--- config.mk ---
export PLATFORM = ihp-sg13g2
export DESIGN_NAME = ex_mem_buf
export DESIGN_NICKNAME = d
export VERILOG_FILES = /design/src/rtl/ex_mem_buf.sv
export SDC_FILE = /design/constraint.sdc
export NUM_CORES = 1
export LEC_CHECK = 0
export ABC_AREA = 1
export BUFFER_PORTS_ARGS = -buffer_cell sg13g2_buf_2
export CAP_MARGIN = 20
export CORE_ASPECT_RATIO = 1.1
export CORE_MARGIN = 20
export CORE_UTILIZATION = 55
export CTS_CLUSTER_DIAMETER = 50
export CTS_CLUSTER_SIZE = 5
export DETAILED_ROUTE_END_ITERATION = 12
export PLACE_DENSITY = 0.94
export SLEW_MARGIN = 0
export SYNTH_ARGS = -nofsm -noshare
export SYNTH_HDL_FRONTEND = slang
export SYNTH_SLANG_ARGS = --single-unit
export TNS_END_PERCENT = 50
--- constraint.sdc ---
create_clock -name clk -period 1.32 [get_ports clk]
set_input_delay 0.066 -clock clk [delete_from_list [all_inputs] [get_ports clk]]
set_output_delay 0.066 -clock clk [all_outputs]
set_load 0.005 [all_outputs]
--- src/rtl/ex_mem_buf.sv ---
// ex_mem_buf -- EX/MEM pipeline buffer implemented as a 2-entry in-order FIFO.
//
// Each entry holds {alu_out, zero, store_data, rd, ctrl}. The head entry is
// presented to the memory stage and also serves as the forwarding source for
// the ALU operand muxes.
//
// Optional feature (macro EXMEM_STALL_CNT_EN): when defined, adds output
// stall_cnt, a saturating count of cycles with mem_valid && !mem_ready.
//
// Ports:
//   clk, rst_n          clock; asynchronous active-low reset
//   ex_valid/ex_ready   execute-stage handshake (ex_ready depends on state only)
//   ex_alu_out, ex_zero, ex_store_data, ex_rd, ex_ctrl   incoming payload
//                       (ex_ctrl = {reg_wr, mem_rd, mem_wr})
//   flush               synchronous kill of all stored and incoming entries
//   mem_valid/mem_ready memory-stage handshake for the head entry
//   mem_alu_out, mem_zero, mem_store_data, mem_rd, mem_ctrl   head payload
//   fwd_valid, fwd_rd, fwd_data   forwarding source taken from the head entry
//   stall_cnt           (EXMEM_STALL_CNT_EN only) stall cycle counter
module ex_mem_buf #(
  parameter int XLEN    = 32,
  parameter int RADDR_W = 5
) (
  input  logic               clk,
  input  logic               rst_n,
  input  logic               ex_valid,
  output logic               ex_ready,
  input  logic [XLEN-1:0]    ex_alu_out,
  input  logic               ex_zero,
  input  logic [XLEN-1:0]    ex_store_data,
  input  logic [RADDR_W-1:0] ex_rd,
  input  logic [2:0]         ex_ctrl,
  input  logic               flush,
  output logic               mem_valid,
  input  logic               mem_ready,
  output logic [XLEN-1:0]    mem_alu_out,
  output logic               mem_zero,
  output logic [XLEN-1:0]    mem_store_data,
  output logic [RADDR_W-1:0] mem_rd,
  output logic [2:0]         mem_ctrl,
`ifdef EXMEM_STALL_CNT_EN
  output logic [31:0]        stall_cnt,
`endif
  output logic               fwd_valid,
  output logic [RADDR_W-1:0] fwd_rd,
  output logic [XLEN-1:0]    fwd_data
);

  localparam int ENTRY_W = 2 * XLEN + RADDR_W + 4;

  logic [ENTRY_W-1:0] entry_reg [2];
  logic [ENTRY_W-1:0] ex_entry;
  logic [ENTRY_W-1:0] head_entry;

  logic [1:0] occ_reg, occ_next;
  logic       head_ptr_reg, head_ptr_next;
  logic       tail_ptr_reg, tail_ptr_next;
  logic       accept, pop;
  logic [1:0] wr_en;

  // Handshake flags come from registered occupancy only, so ex_ready has no
  // combinational path from mem_ready or ex_valid.
  assign ex_ready  = (occ_reg != 2'd2);
  assign mem_valid = (occ_reg != 2'd0);

  // flush wins over both accept and pop.
  assign accept = ex_valid && ex_ready && !flush;
  assign pop    = mem_valid && mem_ready && !flush;

  assign ex_entry = {ex_alu_out, ex_zero, ex_store_data, ex_rd, ex_ctrl};

  genvar gi;
  generate
    for (gi = 0; gi < 2; gi++) begin : g_wr_en
      assign wr_en[gi] = accept && (tail_ptr_reg == 1'(gi));
    end
  endgenerate

  always_comb begin
    occ_next      = occ_reg;
    head_ptr_next = head_ptr_reg;
    tail_ptr_next = tail_ptr_reg;
    if (flush) begin
      occ_next      = 2'd0;
      head_ptr_next = 1'b0;
      tail_ptr_next = 1'b0;
    end else begin
      if (accept) tail_ptr_next = ~tail_ptr_reg;
      if (pop)    head_ptr_next = ~head_ptr_reg;
      unique case ({accept, pop})
        2'b10:   occ_next = occ_reg + 2'd1;
        2'b01:   occ_next = occ_reg - 2'd1;
        default: occ_next = occ_reg;
      endcase
    end
  end

  always_ff @(posedge clk or negedge rst_n) begin
    if (!rst_n) begin
      occ_reg      <= 2'd0;
      head_ptr_reg <= 1'b0;
      tail_ptr_reg <= 1'b0;
    end else begin
      occ_reg      <= occ_next;
      head_ptr_reg <= head_ptr_next;
      tail_ptr_reg <= tail_ptr_next;
    end
  end

  // Payload storage; stale contents after a flush are harmless because
  // mem_valid/fwd_valid are gated by occupancy.
  always_ff @(posedge clk or negedge rst_n) begin
    if (!rst_n) begin
      for (int i = 0; i < 2; i++) entry_reg[i] <= '0;
    end else begin
      for (int i = 0; i < 2; i++) begin
        if (wr_en[i]) entry_reg[i] <= ex_entry;
      end
    end
  end

  assign head_entry = entry_reg[head_ptr_reg];
  assign {mem_alu_out, mem_zero, mem_store_data, mem_rd, mem_ctrl} = head_entry;

  // Forwarding: only a valid head that writes a non-zero register qualifies.
  assign fwd_valid = mem_valid && mem_ctrl[2] && (mem_rd != '0);
  assign fwd_rd    = mem_rd;
  assign fwd_data  = mem_alu_out;

`ifdef EXMEM_STALL_CNT_EN
  logic [31:0] stall_cnt_reg;

  // Counts memory-side stall cycles; deliberately ignores flush.
  always_ff @(posedge clk or negedge rst_n) begin
    if (!rst_n) begin
      stall_cnt_reg <= '0;
    end else if (mem_valid && !mem_ready && (stall_cnt_reg != 32'hFFFF_FFFF)) begin
      stall_cnt_reg <= stall_cnt_reg + 32'd1;
    end
  end

  assign stall_cnt = stall_cnt_reg;
`endif

endmodule
==> impl.org, run 1 <==
** Run status
- The run finished, with violations left.
- The checks that failed: max-fanout violations.

** Yosys
- The number of nets in the synthesized netlist is 796.
- Portion of the post-synthesis area used by sequential elements :: 0.571
- Synthesized flop and latch total :: 150
- Counting distinct cell types in the post-synthesis netlist gives 20.
- Counting every instance in the synthesized netlist gives 718.
- Netlist area before placement :: 12900 um^2
- Mean Syn Cell Area :: 17.9 um^2
- For this run, the number of Yosys warnings is 1.

** Drt
- For this block, the routed nets add up to 31500 um of wire.
- Starting DRC count in detailed routing :: 398
- In the routed layout, each cell is associated on average with a via count of 6.04.
- The routed layout has 6467 vias.
- First-pass iteration count of the detailed router :: 4
- After detailed routing, the number of remaining DRC violations is 0.
- Post-route antenna net violation count :: 0
- WL/cell :: 29.4 um

** Timing
- Worst relative slew slack :: 0.904
- For the final database, setup skew stands at 0.00860 ns.
- Max-fanout violation count :: 1
- The count of endpoints failing hold in the final timing report was 0.
- The final number of max-transition violations was 0.
- Minimum clock period after layout :: 1.28 ns
- Pin slew with the least headroom to its limit :: 0.241 ns
- Highest clock rate :: 782 MHz
- Setup repair after global routing missed its margin :: true
- Period utilization :: 0.969
- Setup violations remaining at the end of the flow were counted as 0.

** GRT
- Remaining global-route overflow :: 0
- Maximum number of pins on one net before global-route repair :: 17
- Overall routing resource usage :: 0.112
- Antenna violations before repair :: 0
- The via count of the first global-routing pass was 6282.
- First-pass GRT wire length :: 47100 um

** Floorplanning
- Measured along the y axis, the die boundary spans 200 um.
- Tapcells inserted :: 0
- The initialized floorplan defines 41 standard-cell rows.
- From left edge to right edge, the die measures 186 um.
- The region available for standard cell placement spans 22500 um^2.
- Total I/O pin count :: 191
- The initial utilization of the core area, before any placement, comes to 0.571.
- Die outline area :: 37300 um^2

** Setup path
- In this design, the largest share of critical-path delay is due to buffers and inverters.
- Cells along the critical path :: buf_4, buf_4, mux2_1, buf_2
- Largest stage delay, worst path :: 0.24 ns
- Register-to-Register Path Depth :: 7
- R2R Path Start :: occ_reg[0]$_DFFE_PN0P_
- Slack of the worst reg-to-reg path :: 0.12 ns
- By instance count, the cell type seen most on the critical path is buf_4.
- Cell with the largest stage delay on the worst path :: dfrbpq_2
- Worst Setup Path Type :: register to primary output
- Worst Setup Start Kind :: register
- Capture instance of the worst register-to-register path :: entry_reg[82]$_DFFE_PN0P_
- The worst setup path is captured at a primary output.
- At the worst endpoint, the required time is 1.25 ns.
- STA puts the critical path data arrival time at 1.21 ns.
- The critical path contains buffers and inverters numbering 3 combined.
- In this run the worst path has a maximum fanout of 8.

** Clocking
- Clock-pin slew was measured on the worst setup and hold paths at 0.03 ns.
- The clock passes through at most 3 buffers.
- CTS built an H-tree with a depth of 5.
- The clock reaches the later pin of the worst-skew pair after 0.37 ns.
- Clk sink count :: 150
- CTS tree :: built
- Buffer cell driving the clock tree root :: buf_8
- CTS Buf Count :: 49

** Finish
- With fillers left out, the area of the finished cells amounts to 17300 um^2.
- Number of flip-flops in the largest register :: 146
- Antenna Cells :: 0
- Most frequent cells in the layout :: buf_2 (207), nand2_1 (162), o21ai_1 (150)
- Share of layout cells above drive strength 1 :: 0.259
- Most common cell after layout, fill and taps aside :: buf_2
- From synthesis to final layout, the design area changed by 34.6%.
- Net total in the final layout :: 1141

** Min path
- The worst hold path begins at ex_valid.
- Capture endpoint of the worst hold path :: tail_ptr_reg$_DFFE_PN0P_
- Instance count along the most critical hold path :: 4
- The min-delay analysis places its worst path in the category input port to register.

** Power
- Switch share :: 0.225
- The design draws 18.1 mW.
- The internal portion of the total power is 14.0 mW.
- Across the VDD grid, the largest voltage drop is 17.4 mV.
- Power Density :: 1040 nW/um^2
- Of the total power, combinational logic draws 0.210.
- The share of total power dissipated in sequential elements is 0.501.
- In this run the static leakage power is 513 nW.
- In this run the power spent charging and discharging nets is 4.07 mW.
- Clock network fraction of total power :: 0.289

** Flow run
- The tool flagged a number of max-cap violations equal to 0.

** Place
- Count of input and output buffers :: 190
- Weighted congestion at the end of routability-driven global placement :: 0.566
- Post-detailed-placement half-perimeter wirelength :: 20200 um
- In this run the cell area measured after placement is 14400 um^2.
==> worst register-to-register path: cells and delay by family (launching register included) <==
family | cells | stage delay (ns)
buffers and inverters | 4 | 0.46
flip-flops | 1 | 0.22
AND/OR/NAND/NOR | 1 | 0.16
AO/OA/AOI/OAI | 2 | 0.23
==> cell usage after synthesis (all sizes together) <==
| master | n | area, um^2 |
|---|---|---|
| nand2 | 163 | 1190 |
| dfrbpq | 150 | 7350 |
| o21ai | 150 | 1360 |
| inv | 87 | 475 |
| buf | 80 | 1090 |
| mux2 | 68 | 1230 |
| a21oi | 5 | 50.8 |
| nor2 | 5 | 36.3 |
| nand4 | 3 | 32.7 |
| nand2b | 2 | 18.1 |
| nand3 | 2 | 18.1 |
| nor2b | 2 | 18.1 |
| xor2 | 1 | 14.5 |
==> logic make-up after synthesis <==
group / count (synthesis) / synth area share
AOI/OAI and AO/OA: 155 / 0.110
DFF: 150 / 0.571
buffers and inverters: 167 / 0.121
xor gates and xnor gates: 1 / 0.00113
muxes: 68 / 0.0958
and+or+nand+nor: 177 / 0.102
==> layout make-up <==
type / instances / area (um^2)
timing repair buffer: 374 / 3980
inverter: 87 / 475
multi-input combinational: 401 / 3970
fill: 794 / 5200
sequential: 150 / 7350
clock buffer: 49 / 1500
clock inverter: 10 / 54.4
==> timing repair <==
action,4_1_cts,5_1_grt
resized for setup,2,11
endpoints found under the setup margin,84,38
hold endpoints to repair,151,0
setup buffers,5,5
hold buffers,76,0
gates cloned,0,0
pin swaps,2,2
==> power groups by stage <==
stage	Combinational, mW	Clock [mW]	Sequential (mW)
6_report	3.79	5.22	9.05
4_1_cts	3.66	5.22	9.01
2_1_floorplan	2.13	0	8.81
3_3_place_gp	3.28	0	8.97
5_1_grt	4.14	5.45	9.18
3_5_place_dp	3.43	0	9.03
==> metal layers <==
layer | share of wire | GRT usage | wire (um) | up-vias
Metal1 | - | - | - | 3101
Metal2 | 0.57 | 0.315 | 17900 | 3090
Metal3 | 0.38 | 0.146 | 11900 | 276
Metal4 | 0.054 | 0.00533 | 1700 | 0
Metal5 | 0 | 0 | 0 | -
==> per-stage QoR <==
stage          instances  TNS (ns)  utilization  setup WS, ns  hold slack, ns
3_3_place_gp         926         0        0.640         0.215           0.258
2_1_floorplan        718         0            -         0.411           0.163
3_5_place_dp         926         0        0.640         0.105           0.261
6_report            1071         0        0.769        0.0414          0.0237
5_1_grt             1071    -0.269        0.769       -0.0329          0.0263
4_1_cts             1066         0        0.766        0.0261         0.00490
==> worst max path at each step <==
stage | cells after the start | start | to
2_1_floorplan | 8 | occ_reg[0]$_DFFE_PN0P_ | entry_reg[77]$_DFFE_PN0P_
3_3_place_gp | 6 | occ_reg[0]$_DFFE_PN0P_ | entry_reg[49]$_DFFE_PN0P_
3_5_place_dp | 7 | occ_reg[0]$_DFFE_PN0P_ | entry_reg[134]$_DFFE_PN0P_
4_1_cts | 4 | head_ptr_reg$_DFFE_PN0P_ | fwd_data[17]
5_1_grt | 6 | head_ptr_reg$_DFFE_PN0P_ | fwd_valid
6_report | 4 | head_ptr_reg$_DFFE_PN0P_ | mem_alu_out[3]
No activity file was read; power rests on OpenSTA's default activity.
==> inputs of run 2 (changes only) <==
- BUFFER_PORTS_ARGS: -buffer_cell sg13g2_buf_2 -> -buffer_cell sg13g2_buf_4
- CORE_MARGIN: 20 -> unset
==> run 2 against run 1 <==
  * The run still ends with max-fanout violations unresolved
  * Non-clock buffer count is 1 higher
  * Utilization is 2.5 points higher
  * Maximum frequency up 1.6%
  * Combinational power up 17%
  * Sequential share of layout area down 2.3 points
  * Critical path depth grew 3
  * Flip-flop and latch count did not move
  * Setup slack improved by 0.020 ns
  * Cell count about the same
  * Register-to-register slack lost 0.02 ns
  * Largest power group unchanged
  * Highest routed layer is now Metal5
==> impl.org, run 2 (same netlist as run 1, synthesis figures left out) <==
** Timing
- Highest clock rate :: 794 MHz (was 782 MHz)
- The setup violation total in the final timing report came to 0 (unchanged).
- Max-fanout violation count :: 1 (unchanged)
- The setup TNS after final layout was 0 ns (unchanged).
- The worst hold-check slack came to 0.0361 ns (was 0.0237 ns).
- The count of endpoints failing hold in the final timing report is 0 (unchanged).
- Setup repair after global routing missed its margin :: true (unchanged)
- The post-layout minimum cycle time is 1.26 ns (was 1.28 ns).
- Pin slew with the least headroom to its limit :: 0.230 ns (was 0.241 ns)
- The slack of the critical path came to 0.0612 ns (was 0.0414 ns).
- Maximum clock skew at final layout :: 0.0102 ns (was 0.00860 ns)
- The final number of max-transition violations was 0 (unchanged).
- Worst relative slew slack :: 0.908 (was 0.904)
- The share of the clock period used by the worst path after layout came to 0.954 (was 0.969).

** Finish
- Number of flip-flops in the largest register :: 146 (unchanged)
- Synth-to-Final Area Change :: 42.4% (was 34.6%)
- The layout net count was 1142 (was 1141).
- The number of diodes added for antenna fixing is 0 (unchanged).
- The commonest non-fill, non-tap cell in the layout is buf_4 (was buf_2).
- Most frequent cells in the layout :: buf_4 (197), nand2_1 (160), o21ai_1 (150) (was buf_2 (207), nand2_1 (162), o21ai_1 (150))
- The share of final-layout standard cells stronger than drive strength 1 is 0.265 (was 0.259).
- Finished Cell Area :: 18300 um^2 (was 17300 um^2)

** Clocking
- The total clock sinks came to 150 (unchanged).
- Number of levels in the clock H-tree :: 5 (unchanged)
- The number of buffers created by CTS came to 49 (unchanged).
- The maximum buffer depth of the clock tree is 3 (unchanged).
- CTS tree :: built (unchanged)
- Buffer cell driving the clock tree root :: buf_8 (unchanged)
- The clock latency reported for the late side of the worst-skew pair came to 0.37 ns (about the same).
- Clock-pin slew on the worst setup and hold paths :: 0.03 ns (about the same)

** Min path
- Worst min-delay path class :: input port to register (unchanged)

** Setup path
- Largest fanout on the critical path :: 5 (was 8)
- The critical path data arrival time was 1.19 ns (was 1.21 ns).
- Worst Setup Path Type :: register to primary output (unchanged)
- The register-to-register setup slack came to 0.10 ns (was 0.12 ns).
- CP Data Required Time :: 1.25 ns (about the same)
- The sort of element at the end of the critical path was a primary output (unchanged).
- The kind of launch point of the worst setup path was a register (unchanged).

** Floorplanning
- The die area was 35400 um^2 (was 37300 um^2).
- The floorplan die width came to 181 um (was 186 um).
- Die Height :: 195 um (was 200 um)
- Core outline area :: 23100 um^2 (was 22500 um^2)
- The tapcell count is 0 (unchanged).
- Total I/O pin count :: 191 (unchanged)
- Core Rows :: 42 (was 41)
- The starting density of the core came to 0.558 (was 0.571).

** Run status
- Violated checks: max-fanout violations (unchanged).
- Run status: finished, violations left (unchanged).

** Drt
- The detailed-routing iteration count for the pre-antenna-repair pass was 5 (was 4).
- Starting DRC count in detailed routing :: 508 (was 398)
- Post-route antenna net violation count :: 0 (unchanged)
- WL/cell :: 29.1 um (was 29.4 um)
- The overall via count from detail_route came to 6344 (was 6467).
- The post-detailed-routing wire length came to 31200 um (was 31500 um).
- DRC violations left :: 0 (unchanged)
- The detail-routed via count per cell was 5.92 (was 6.04).

** GRT
- First-pass GRT wire length :: 48000 um (was 47100 um)
- Number of global-route vias before repair :: 6527 (was 6282)
- The overflow left after global routing is 0 (unchanged).
- Antenna violations before repair :: 0 (unchanged)
- Overall routing resource usage :: 0.118 (was 0.112)
- The pin count of the biggest net entering global routing is 17 (unchanged).

** Place
- The placement-stage cell area came to 15400 um^2 (was 14400 um^2).
- Count of input and output buffers :: 190 (unchanged)
- Post-placement worst setup slack :: 0.133 ns (was 0.105 ns)
- The detailed placer's ending HPWL is 19800 um (was 20200 um).
- Weighted congestion at the end of routability-driven global placement :: 0.552 (was 0.566)

** Power
- The leakage power is 512 nW (was 513 nW).
- The peak supply drop is 14.8 mV (was 17.4 mV).
- The cell area power density came to 1020 nW/um^2 (was 1040 nW/um^2).

** Flow run
- Max Cap Violations :: 0 (unchanged)
-- run 2: timing repair --
action | in CTS | in global routing
endpoints found under the setup margin | 82 | 46
setup buffers | 0 | 6
endpoints found under the hold margin | 150 | 0
cloned | 0 | 0
hold buffers | 75 | 0
gates resized for setup | 11 | 19
pin swaps | 0 | 6
-- run 2: worst max-delay path, stage by stage (launching register included) --
cell and delay [ns]:
dfrbpq_2 0.20, buf_1 0.12, nand2_1 0.08, o21ai_1 0.08
nor2_2 0.09, nor2b_1 0.09, nor2_1 0.07, buf_4 0.10
-- run 2: power by group --
part           switching (mW)  internal [mW]  total [mW]
clock                    1.62           3.61        5.23
combinational            1.87           2.57        4.44
sequential              0.636           8.41        9.04
-- run 2: area by class of cell --
cell class | count | area [um^2]
clock buffer | 49 | 1500
clock inverter | 10 | 54.4
fill | 760 | 4750
inverter | 87 | 477
multi-input combinational | 401 | 4000
sequential | 150 | 7350
timing repair buffer | 375 | 4950
-- run 2: metrics by stage --
stage	utilization	instances	power [mW]
after global placement	0.667	931	12.9
after detailed placement	0.667	932	13.1
after CTS	0.789	1066	18.5
after floorplan	-	718	10.9
after global routing	0.794	1072	19.4
final	0.794	1072	18.7
-- run 2: path summary, 6_finish.rpt --
check	cells after the start	from	end
setup / recovery	7	head_ptr_reg$_DFFE_PN0P_	fwd_valid
hold / removal	4	ex_valid	tail_ptr_reg$_DFFE_PN0P_
setup reg to reg	7	occ_reg[0]$_DFFE_PN0P_	entry_reg[97]$_DFFE_PN0P_
hold reg to reg	2	entry_reg[139]$_DFFE_PN0P_	entry_reg[139]$_DFFE_PN0P_
max in group asynchronous	4	rst_n	entry_reg[28]$_DFFE_PN0P_
min in group asynchronous	2	rst_n	entry_reg[49]$_DFFE_PN0P_
-- run 2: metal layers --
layer / track usage / wire length (um) / up-vias
Metal2: 0.332 / 17800 / 2957
Metal5: 0 / 56 / -
Metal4: 0.00772 / 1770 / 8
Metal1: - / - / 3107
Metal3: 0.154 / 11500 / 272
==> inputs of run 3 (changes only) <==
--- a/config.mk
+++ b/config.mk
@@ -10,9 +10,9 @@
 export CAP_MARGIN = 20
 export CORE_ASPECT_RATIO = 1.1
-export CORE_UTILIZATION = 55
+export CORE_UTILIZATION = 49
 export CTS_CLUSTER_DIAMETER = 50
 export CTS_CLUSTER_SIZE = 5
 export DETAILED_ROUTE_END_ITERATION = 12
-export PLACE_DENSITY = 0.94
+export PLACE_DENSITY = 0.89
 export SLEW_MARGIN = 0
 export SYNTH_ARGS = -nofsm -noshare
==> constraint.sdc (replaced) <==
create_clock -name clk -period 1.1 [get_ports clk]
set_input_delay 0.055 -clock clk [delete_from_list [all_inputs] [get_ports clk]]
set_output_delay 0.055 -clock clk [all_outputs]
set_load 0.1 [all_outputs]
==> run 3 against run 2 <==
  * The run ends with max-fanout violations, negative setup slack unresolved
  * Via count rose by 3.7%
  * Critical endpoint is now mem_store_data[17]
  * Cell count is 0.93% higher
  * Largest cell class unchanged
  * First-iteration DRC count fell by 8.1%
  * Setup slack worse by 0.27 ns
  * Non-clock buffer count increased by 10
==> impl.org, run 3 (same netlist as run 1, synthesis figures left out) <==
** Timing
- Setup repair after global routing missed its margin :: true (unchanged)
- The remaining max-slew budget at the tightest pin came to 0.901 (was 0.908).
- The slack of the critical path was -0.211 ns (was 0.0612 ns).
- Maximum clock skew at final layout :: 0.00644 ns (was 0.0102 ns)
- The setup violation total in the final timing report was 110 (was 0).
- Minimum clock period after layout :: 1.31 ns
- Max-fanout violation count :: 1 (unchanged)
- The count of endpoints failing hold in the final timing report is 0 (unchanged).
- The final number of max-transition violations is 0 (unchanged).
- Pin slew with the least headroom to its limit :: 0.247 ns (was 0.230 ns)
- Highest clock rate :: 763 MHz
- Period utilization :: 1.19

** Floorplanning
- Tapcells inserted :: 0 (unchanged)
- Die outline area :: 38900 um^2 (was 35400 um^2)
- Core outline area :: 25600 um^2 (was 23100 um^2)
- The starting density of the core is 0.503 (was 0.558).
- The top-level I/O count is 191 (unchanged).
- Die Height :: 205 um (was 195 um)
- The floorplan die width is 190 um (was 181 um).
- Core Rows :: 44 (was 42)

** Clocking
- Clk sink count :: 150 (unchanged)
- The H-tree depth was 5 (unchanged).
- Clock-pin slew on the worst setup and hold paths :: 0.03 ns (about the same)
- CTS Buf Count :: 49 (unchanged)
- Clock latency of the later-clocked register in the worst-skew pair :: 0.37 ns (about the same)
- Buffer cell driving the clock tree root :: buf_8 (unchanged)
- The TritonCTS clock tree is built (unchanged).
- Max Root-Sink Buffers :: 3 (unchanged)

** GRT
- The pin count of the biggest net entering global routing was 17 (unchanged).
- Overall routing resource usage :: 0.112 (was 0.118)
- Remaining global-route overflow :: 0 (unchanged)
- Number of global-route vias before repair :: 6489 (was 6527)
- Antenna violations before repair :: 0 (unchanged)
- The first-pass GRT wire length is 49000 um (was 48000 um).

** Setup path
- The worst reg2reg path startpoint is occ_reg[0]$_DFFE_PN0P_ (unchanged).
- Worst Setup Path Type :: register to primary output (unchanged)
- Data arrival time of the critical path :: 1.26 ns (was 1.19 ns)
- Largest fanout on the critical path :: 8 (was 5)
- CP Data Required Time :: 1.04 ns (was 1.25 ns)
- Slack of the worst reg-to-reg path :: -0.03 ns (was 0.10 ns)
- Worst path most repeated cell :: buf_8
- The largest stage delay on the critical path was 0.20 ns (about the same).
- Register-to-Register Path Depth :: 7 (unchanged)
- Capture instance of the worst register-to-register path :: entry_reg[126]$_DFFE_PN0P_ (was entry_reg[97]$_DFFE_PN0P_)
- The launching element of the worst setup path is head_ptr_reg$_DFFE_PN0P_ (unchanged).
- Crit-path leading delay family :: buffers and inverters (was simple AND/OR/NAND/NOR gates)
- The number of cells on the critical path was 6 (was 7).
- The kind of launch point of the worst setup path is a register (unchanged).
- The sort of element at the end of the critical path was a primary output (unchanged).
- The cell type of the slowest stage on the worst timing path was dfrbpq_2 (unchanged).
- Cells along the critical path :: buf_8, buf_1, buf_8, buf_8, mux2_2, buf_8 (was buf_1, nand2_1, o21ai_1, nor2_2, nor2b_1, nor2_1, buf_4)
- Sum of buffers and inverters on the critical path :: 5 (was 2)

** Place
- The detailed placer's ending HPWL was 19800 um (about the same).
- The placer congestion estimate came to 0.549 (was 0.552).
- Post-place instance area :: 15600 um^2 (was 15400 um^2)
- Cell count after placement :: 931 (was 932)
- The count of input and output buffers came to 190 (unchanged).

** Finish
- The layout net count came to 1152 (was 1142).
- The commonest non-fill, non-tap cell in the layout is nand2_1 (was buf_4).
- Finished Cell Area :: 20500 um^2 (was 18300 um^2)
- Antenna Cells :: 0 (unchanged)
- # fillers :: 797 (was 760)
- The share of final-layout standard cells stronger than drive strength 1 was 0.328 (was 0.265).
- Final cell count without fillers :: 1082 (was 1072)
- Most frequent cells in the layout: nand2_1 (160), o21ai_1 (150), dfrbpq_1 (149) (was buf_4 (197), nand2_1 (160), o21ai_1 (150)).
- The synthesis-to-finish area growth came to 59.3% (was 42.4%).
- Number of flip-flops in the largest register :: 146 (unchanged)

** Drt
- The number of design rule violations left after detail routing is 0 (unchanged).
- Vias per cell :: 6.08 (was 5.92)
- Post-route antenna net violation count :: 0 (unchanged)
- The post-detailed-routing wire length is 34500 um (was 31200 um).
- WL/cell :: 31.9 um (was 29.1 um)
- The iteration-0 DRC count of the detailed router is 467 (was 508).
- First-pass iteration count of the detailed router :: 5 (unchanged)
- Overall via count from detail_route :: 6576 (was 6344)

** Power
- The logic gate share of total power is 0.448 (was 0.237).
- The relative contribution of the clock network to total power came to 0.202 (was 0.279).
- The net switching component of the power is 11.1 mW (was 4.12 mW).
- The internal portion of total power was 20.0 mW (was 14.6 mW).
- The leakage power came to 613 nW (was 512 nW).
- The cell area power density came to 1510 nW/um^2 (was 1020 nW/um^2).
- The peak supply drop was 50.6 mV (was 14.8 mV).
- The portion of total power attributed to sequential cells is 0.350 (was 0.483).
- The switching part of the total power is 0.356 (was 0.220).

** Run status
- Violated checks: max-fanout violations, negative setup slack (was max-fanout violations).
- Run status: finished, violations left (unchanged).

** Min path
- The capture endpoint of the worst hold path is entry_reg[29]$_DFFE_PN0P_ (was tail_ptr_reg$_DFFE_PN0P_).
- Instance count along the most critical hold path :: 4 (unchanged)
- The type of the worst min-delay path is input port to register (unchanged).
- The worst min-delay path startpoint is ex_store_data[21] (was ex_valid).

** Flow run
- Max Cap Violations :: 0 (unchanged)
-- run 3: timing repair --
action,CTS,global route
hold buffers,77,0
resized for setup,161,66
hold endpoints to repair,154,0
setup endpoints to repair,111,175
pin swaps,3,4
cloned,0,0
setup buffers,7,9
-- run 3: how the worst max path moves through the flow --
stage	to	slack, ns
finish	mem_store_data[17]	-0.21
floorplan	fwd_valid	-0.67
global placement	entry_reg[66]$_DFFE_PN0P_	0.08
global route	fwd_valid	-0.28
CTS	fwd_valid	-0.20
detailed placement	entry_reg[137]$_DFFE_PN0P_	0.02
-- run 3: layout make-up --
type                    instances  area, um^2  share of cell area
clock buffers                  49        1500              0.0733
clock inverters                10        54.4             0.00265
inverters                      87         499              0.0243
multi-input cells             401        4070               0.198
flip-flops and latches        150        7350               0.358
repair buffers                385        7040               0.343
-- run 3: tightest hold or removal path: cells and delay by family --
family	cells	cell delay (ns)
buffers and inverters	3	0.47
AOI/OAI and AO/OA	1	0.06
-- run 3: per-layer routing --
layer | part of all wire | GRT usage | wire length (um)
Metal2 | 0.57 | 0.318 | 19700
Metal3 | 0.36 | 0.145 | 12600
Metal4 | 0.063 | 0.00496 | 2170
Metal5 | 0.00099 | 0 | 34
-- run 3: per-stage QoR --
stage / util / hold slack (ns) / worst slack (ns) / setup TNS [ns] / power, mW
floorplan: - / 0.152 / -0.668 / -5.48 / 19.0
global placement: 0.607 / 0.246 / 0.0760 / 0 / 21.1
detailed placement: 0.607 / 0.248 / 0.0222 / 0 / 21.4
CTS: 0.777 / 0.234 / -0.195 / -12.76 / 29.9
global route: 0.801 / 0.241 / -0.281 / -21.15 / 31.9
finish: 0.801 / 0.261 / -0.211 / -12.23 / 31.1
-- run 3: power by group through the flow --
stage	combinational [mW]	clock, mW	sequential [mW]
after floorplan	8.41	0	10.6
after global routing	14.3	6.57	11.0
after CTS	12.9	6.24	10.8
after detailed placement	10.6	0	10.8
after global placement	10.4	0	10.7
final	13.9	6.28	10.9
